## src/rtl/aes_pkg.sv

```systemverilog
// Shared AES definitions used by the key expander, the inverse key generation stage and the round datapath.
package aes_pkg;

  localparam int NR   = 10;
  localparam int RK_W = 128;

  typedef enum logic [1:0] {IDLE, SUB, MIX, DONE} ks_state_t;

  localparam logic [7:0] RCON [NR] = '{
    8'h01, 8'h02, 8'h04, 8'h08, 8'h10, 8'h20, 8'h40, 8'h80, 8'h1b, 8'h36
  };

  function automatic logic [31:0] rot_word(input logic [31:0] w);
    return {w[23:0], w[31:24]};
  endfunction

endpackage

```

## src/rtl/aes_key_expander_if.sv

```systemverilog
// Key load, status and round-key read bus of the AES-128 key expander.
interface aes_key_expander_if;
  import aes_pkg::*;

  logic [RK_W-1:0] key_in;
  logic            key_valid;
  logic            key_ready;
  logic            busy;
  logic            done;
  logic [RK_W-1:0] last_key;
  logic [3:0]      rk_idx;
  logic [RK_W-1:0] rk_out;

  modport master (
    output key_in, key_valid, rk_idx,
    input  key_ready, busy, done, last_key, rk_out
  );

  modport slave (
    input  key_in, key_valid, rk_idx,
    output key_ready, busy, done, last_key, rk_out
  );

endinterface

```

## src/rtl/aes_rk_store.sv

```systemverilog
// Eleven-entry round-key register file: one write port, one registered read port that returns 0 beyond key 10.
module aes_rk_store
  import aes_pkg::*;
(
  input  logic            clk,
  input  logic            rst_n,
  input  logic            we,
  input  logic [3:0]      waddr,
  input  logic [RK_W-1:0] wdata,
  input  logic [3:0]      raddr,
  output logic [RK_W-1:0] rdata,
  output logic [RK_W-1:0] last_key
);

  logic [RK_W-1:0] mem [NR+1];

  always_ff @(posedge clk) begin
    if (!rst_n) begin
      for (int i = 0; i <= NR; i++) mem[i] <= '0;
      rdata <= '0;
    end else begin
      if (we && waddr <= 4'(NR)) mem[waddr] <= wdata;
      if (raddr <= 4'(NR)) rdata <= mem[raddr];
      else                 rdata <= '0;
    end
  end

  assign last_key = mem[NR];

endmodule

```

## src/rtl/sbox.sv

```systemverilog
// Registered AES forward S-box: one byte lookup with one cycle of latency.
module sbox (
  input  logic       clk,
  input  logic [7:0] i_Seed_Data,
  output logic [7:0] ans
);

  localparam logic [2047:0] TABLE = {
    128'h637c777bf26b6fc53001672bfed7ab76, 128'hca82c97dfa5947f0add4a2af9ca472c0,
    128'hb7fd9326363ff7cc34a5e5f171d83115, 128'h04c723c31896059a071280e2eb27b275,
    128'h09832c1a1b6e5aa0523bd6b329e32f84, 128'h53d100ed20fcb15b6acbbe394a4c58cf,
    128'hd0efaafb434d338545f9027f503c9fa8, 128'h51a3408f929d38f5bcb6da2110fff3d2,
    128'hcd0c13ec5f974417c4a77e3d645d1973, 128'h60814fdc222a908846eeb814de5e0bdb,
    128'he0323a0a4906245cc2d3ac629195e479, 128'he7c8376d8dd54ea96c56f4ea657aae08,
    128'hba78252e1ca6b4c6e8dd741f4bbd8b8a, 128'h703eb5664803f60e613557b986c11d9e,
    128'he1f8981169d98e949b1e87e9ce5528df, 128'h8ca1890dbfe6426841992d0fb054bb16
  };

  always_ff @(posedge clk) begin
    ans <= TABLE[11'(2047) - {i_Seed_Data, 3'b000} -: 8];
  end

endmodule

```

## src/rtl/aes_key_expander.sv

```systemverilog
// Forward AES-128 key schedule: one round every two clocks (S-box lookup, then word mixing) into a local key store.
module aes_key_expander
  import aes_pkg::*;
(
  input  logic              clk,
  input  logic              rst_n,
  aes_key_expander_if.slave bus
);

  ks_state_t       state, state_nx;
  logic [3:0]      r;
  logic [RK_W-1:0] work;
  logic [31:0]     rot, sub_word, temp;
  logic [31:0]     w0n, w1n, w2n, w3n;
  logic            accept, we;
  logic [3:0]      waddr;
  logic [RK_W-1:0] wdata;

  assign rot = rot_word(work[31:0]);

  // The S-boxes sample every cycle; their output is only consumed in MIX, while the working key is stable.
  for (genvar g = 0; g < 4; g++) begin : g_sbox
    sbox u_sbox (
      .clk         (clk),
      .i_Seed_Data (rot[8*g +: 8]),
      .ans         (sub_word[8*g +: 8])
    );
  end

  assign temp = sub_word ^ {RCON[r], 24'h0};
  assign w0n  = work[127:96] ^ temp;
  assign w1n  = work[95:64]  ^ w0n;
  assign w2n  = work[63:32]  ^ w1n;
  assign w3n  = work[31:0]   ^ w2n;

  always_ff @(posedge clk) begin
    if (!rst_n) state <= IDLE;
    else        state <= state_nx;
  end

  always_comb begin
    state_nx      = state;
    accept        = 1'b0;
    we            = 1'b0;
    waddr         = 4'd0;
    wdata         = {w0n, w1n, w2n, w3n};
    bus.key_ready = 1'b0;
    bus.busy      = 1'b0;
    bus.done      = 1'b0;
    case (state)
      IDLE, DONE: begin
        bus.key_ready = 1'b1;
        bus.done      = (state == DONE);
        if (bus.key_valid) begin
          accept   = 1'b1;
          we       = 1'b1;
          wdata    = bus.key_in;
          state_nx = SUB;
        end
      end
      SUB: begin
        bus.busy = 1'b1;
        state_nx = MIX;
      end
      MIX: begin
        bus.busy = 1'b1;
        we       = 1'b1;
        waddr    = r + 4'd1;
        state_nx = (r == 4'(NR-1)) ? DONE : SUB;
      end
      default: state_nx = IDLE;
    endcase
  end

  always_ff @(posedge clk) begin
    if (!rst_n) begin
      r    <= '0;
      work <= '0;
    end else if (accept) begin
      r    <= '0;
      work <= bus.key_in;
    end else if (state == MIX) begin
      work <= {w0n, w1n, w2n, w3n};
      if (r != 4'(NR-1)) r <= r + 4'd1;
    end
  end

  aes_rk_store u_store (
    .clk      (clk),
    .rst_n    (rst_n),
    .we       (we),
    .waddr    (waddr),
    .wdata    (wdata),
    .raddr    (bus.rk_idx),
    .rdata    (bus.rk_out),
    .last_key (bus.last_key)
  );

endmodule

```

## src/flat_wrapper.sv

```systemverilog
// flat-port wrapper written by rule: the top's interface ports become plain ports
module aes_key_expander_flat import aes_pkg::*;
  (clk, rst_n, bus_key_in, bus_key_valid, bus_rk_idx, bus_key_ready, bus_busy, bus_done, bus_last_key, bus_rk_out);
  aes_key_expander_if bus_i ();
  input  logic clk;
  input  logic rst_n;
  input wire logic [$bits(bus_i.key_in)-1:0] bus_key_in;
  input wire logic [$bits(bus_i.key_valid)-1:0] bus_key_valid;
  input wire logic [$bits(bus_i.rk_idx)-1:0] bus_rk_idx;
  output wire logic [$bits(bus_i.key_ready)-1:0] bus_key_ready;
  output wire logic [$bits(bus_i.busy)-1:0] bus_busy;
  output wire logic [$bits(bus_i.done)-1:0] bus_done;
  output wire logic [$bits(bus_i.last_key)-1:0] bus_last_key;
  output wire logic [$bits(bus_i.rk_out)-1:0] bus_rk_out;
  assign bus_i.key_in = bus_key_in;
  assign bus_i.key_valid = bus_key_valid;
  assign bus_i.rk_idx = bus_rk_idx;
  assign bus_key_ready = bus_i.key_ready;
  assign bus_busy = bus_i.busy;
  assign bus_done = bus_i.done;
  assign bus_last_key = bus_i.last_key;
  assign bus_rk_out = bus_i.rk_out;
  aes_key_expander u_core (.clk(clk), .rst_n(rst_n), .bus(bus_i));
endmodule
```

## config.mk

```make
export PLATFORM = asap7
export DESIGN_NAME = aes_key_expander_flat
export DESIGN_NICKNAME = d
export VERILOG_FILES = /design/src/rtl/aes_pkg.sv /design/src/rtl/aes_key_expander_if.sv /design/src/rtl/aes_rk_store.sv /design/src/rtl/sbox.sv /design/src/rtl/aes_key_expander.sv /design/src/flat_wrapper.sv
export SDC_FILE = /design/constraint.sdc
export NUM_CORES = 2
export LEC_CHECK = 0
export BUFFER_PORTS_ARGS = -buffer_cell BUFx4_ASAP7_75t_R
export CAP_MARGIN = 20
export CORE_UTILIZATION = 62
export CORNER = BC
export DETAILED_ROUTE_END_ITERATION = 10
export GPL_TIMING_DRIVEN = 0
export PLACE_DENSITY_LB_ADDON = 0.15
export SKIP_CTS_REPAIR_TIMING = 1
export SLEW_MARGIN = 5
export SYNTH_ARGS = -nofsm -noshare
export SYNTH_HDL_FRONTEND = slang
export SYNTH_SLANG_ARGS = --single-unit
```

## constraint.sdc

```tcl
# times in ps, capacitances in fF
create_clock -name clk -period 360 [get_ports clk]
set_clock_uncertainty 10 [all_clocks]
set_input_delay 36 -clock clk [delete_from_list [all_inputs] [get_ports clk]]
set_output_delay 36 -clock clk [all_outputs]
set_load 5 [all_outputs]
```

==> impl_metrics.ini <==
[sta]
rsz0062_at_grt = no
fmax_mhz = 2760
post-route-period-util = 1.01
slew_violations = 0
period_needed_ps = 363
relSlewSlack = 0.578
report.final.hold_viol_count = 0
tightest_slew_ps = 135
finalSetupViolCount = 8
setup_slack_ps = -2.53

[final_layout]
nNetsFinal = 12500
drive_gt1_frac = 0.294
final_cell_count_no_fill = 12900
area_delta_synth_final_pct = 8.77
final_cell_mix = AO21x1, DFFHQNx1, INVx1
diodes = 0
final_common_cell = AO21x1

[yosys]
synth_seq_cells = 1702
synth_flop_cell = DFFHQNx1
avgSynthCellArea_um2 = 0.117
syn-num-nets = 11800
async_flop_share = 0
syn-instance-count = 11700
yosysSeqAreaShare = 0.362
syn-cell-area_mm2 = 0.00137
ys_warn_count = 3
synth.distinct_cells = 46

[critical_path]
slowest_stage = DFFHQNx1
crit_fanout = 10
crit_type = register to register
max_stage_delay_ps = 45
crit_path_start = u_core.r[0]
path_cells = BUFx3 -> BUFx2 -> AND4x1 -> NAND3x1 -> BUFx2 -> BUFx2 -> BUFx3 -> OAI22x1
r2r-start = u_core.r[0]
crit_top_cell = BUFx2
cp.arrival_ps = 419
startpoint_type = register
end_kind = register
worstPathRequired_ps = 416
cp_top_family = buffers and inverters
cp_num_buf_inv = 5

[power]
intPower_mw = 14.1
p_leak_nw = 1040
power.density_mw_per_mm2 = 13600
sequentialPowerShare = 0.386
p_comb_frac = 0.280
p_clk_frac = 0.334
p_sw_frac = 0.305
switching_power_mw = 6.19
ir_drop_mv = 8.73

[die]
die_x_um = 49.0
io_pins = 394
coreArea_mm2 = 0.00219
die_h_um = 49.0
rows = 173
dieArea_mm2 = 0.00240
start_util = 0.625

[global_routing]
grt_pass1_vias = 103000
grt_pass1_wl_mm = 66.5
grt-ovfl-total = 0
grt_max_degree = 28
grt_usage = 0.228

[route]
wirelength_mm = 49.0
wl_per_cell_um = 3.80
drtIter0Drc = 4421
vias_per_cell = 9.58
drt-pass1-iter-count = 6
ant_nets = 0
drc = 0
vias = 123000

[cts]
htree_num_levels = 3
clockRootBuffer = BUFx16f
clk_latency_ps = 90
cts_inserted_buffers = 87
cts_tree = built
cts_num_sinks = 1702
clk_pin_slew_ps = 16
cts_max_path_buffers = 3

[placed_design]
post-place-cells = 12500
dp_worst_setup_slack_ps = -1.20
gp_congestion = 0.804
io_buffers = 389
dp_hpwl_mm = 36.5

[worst_hold_path]
hold_start = bus_key_in[109]
hold_class = primary input to register

[flow_run]
maxCapViolCount = 0

[status]
violations = setup timing
status = complete, but fails checks
power by group through the flow:
stage          clock, mW  sequential (mW)  combinational [mW]
2_1_floorplan          0             8.00                4.30
3_3_place_gp           0             8.05                5.39
3_5_place_dp           0             8.06                5.42
4_1_cts             6.71             7.82                5.43
5_1_grt             6.90             7.81                5.70
6_report            6.77             7.81                5.68
through the flow:
step / total power, mW / area, um^2 / setup TNS [ps] / util / hold WS [ps]
final: 20.3 / 1490 / -11.0 / 0.680 / 0.323
after floorplan: 12.3 / 1370 / 0 / - / 26.0
after detailed placement: 13.5 / 1420 / -8.58 / 0.649 / 26.8
after global routing: 20.4 / 1490 / 0 / 0.680 / -0.300
after CTS: 20.0 / 1480 / -4.44 / 0.673 / -40.7
after global placement: 13.4 / 1420 / -2.18 / 0.649 / 26.7
cells by family (layout without fill, tap and decap cells):
| group | Yosys count | after routing | synth area share |
|---|---|---|---|
| compound gates | 3712 | 3712 | 0.285 |
| simple gates | 3484 | 3484 | 0.224 |
| buf+inv | 2650 | 3406 | 0.110 |
| flops | 1702 | 1702 | 0.362 |
| xor+xnor | 151 | 151 | 0.0177 |
| fa+ha+maj | 7 | 7 | 0.000776 |
path summary, 6_finish.rpt:
| path | slack (ps) | end | cells after the start |
|---|---|---|---|
| worst min register to register | 27 | u_core.u_store.mem[7][90] | 1 |
| worst max register to register | -3 | u_core.u_store.mem[7][20] | 8 |
| worst max-delay path | -3 | u_core.u_store.mem[7][20] | 8 |
| worst min-delay path | 0.3 | u_core.work[109] | 5 |
routing by layer:
metal / part of all wire / wire length (um) / GRT usage
M4: 0.20 / 9580 / 0.121
M7: 0.0043 / 209 / 0.00955
M5: 0.079 / 3850 / 0.102
M3: 0.44 / 21800 / 0.438
M2: 0.26 / 13000 / 0.453
M6: 0.012 / 592 / 0.0140
Yosys cell counts, types with 4 or more instances:
cell	instances	area share
BUFx2	1125	0.060
AO22x1	58	0.0055
XOR2x2	42	0.0049
BUFx4f	8	0.00068
AO31x2	4	0.00068
NAND2x1	705	0.045
OA22x2	6	0.00064
AND4x1	44	0.0033
OA211x2	668	0.057
OR3x1	445	0.028
AO222x2	14	0.0018
INVx1	1469	0.047
AOI22x1	26	0.0028
OA222x2	6	0.00077
OR5x1	12	0.0010
OR2x2	44	0.0028
BUFx3	42	0.0027
OA21x2	247	0.018
AND5x1	8	0.00068
AO32x1	351	0.030
OAI21x1	111	0.0094
XNOR2x2	109	0.013
AO221x1	125	0.013
AND3x1	1304	0.083
OAI22x1	168	0.018
AND2x2	573	0.037
OR4x1	51	0.0038
AO21x1	1834	0.12
MAJx2	5	0.00048
DFFHQNx1	1702	0.36
NAND3x1	5	0.00058
AO33x2	4	0.00043
NOR2x1	288	0.018
OA33x2	6	0.00064
AOI21x1	39	0.0033
AOI221x1	7	0.0010
AOI211x1	36	0.0046
sequential cells by signal, summed over array words and instances, names as in the netlist:
name,count
u_core.u_store.mem,1408
u_core.u_store.rdata,128
u_core.work,128
u_core.g_sbox.u_sbox.ans,32
u_core.r,4
u_core.state,2
final cells by class:
type	count	area (um^2)
multi-input cells	7354	724
fillers	11400	703
flip-flops and latches	1702	496
plain buffers	1179	87.6
inverters	1471	64.4
repair buffers	596	54.9
clock buffers	133	47.7
well taps	433	12.6
clock inverters	27	4.62
worst reg2reg max path, stage delays in order (launching register included):
cell,delay (ps)
DFFHQNx1,45
BUFx3,25
BUFx2,29
AND4x1,33
NAND3x1,32
BUFx2,61
BUFx2,45
BUFx3,37
OAI22x1,23
No activity file was read; power rests on OpenSTA's default activity.
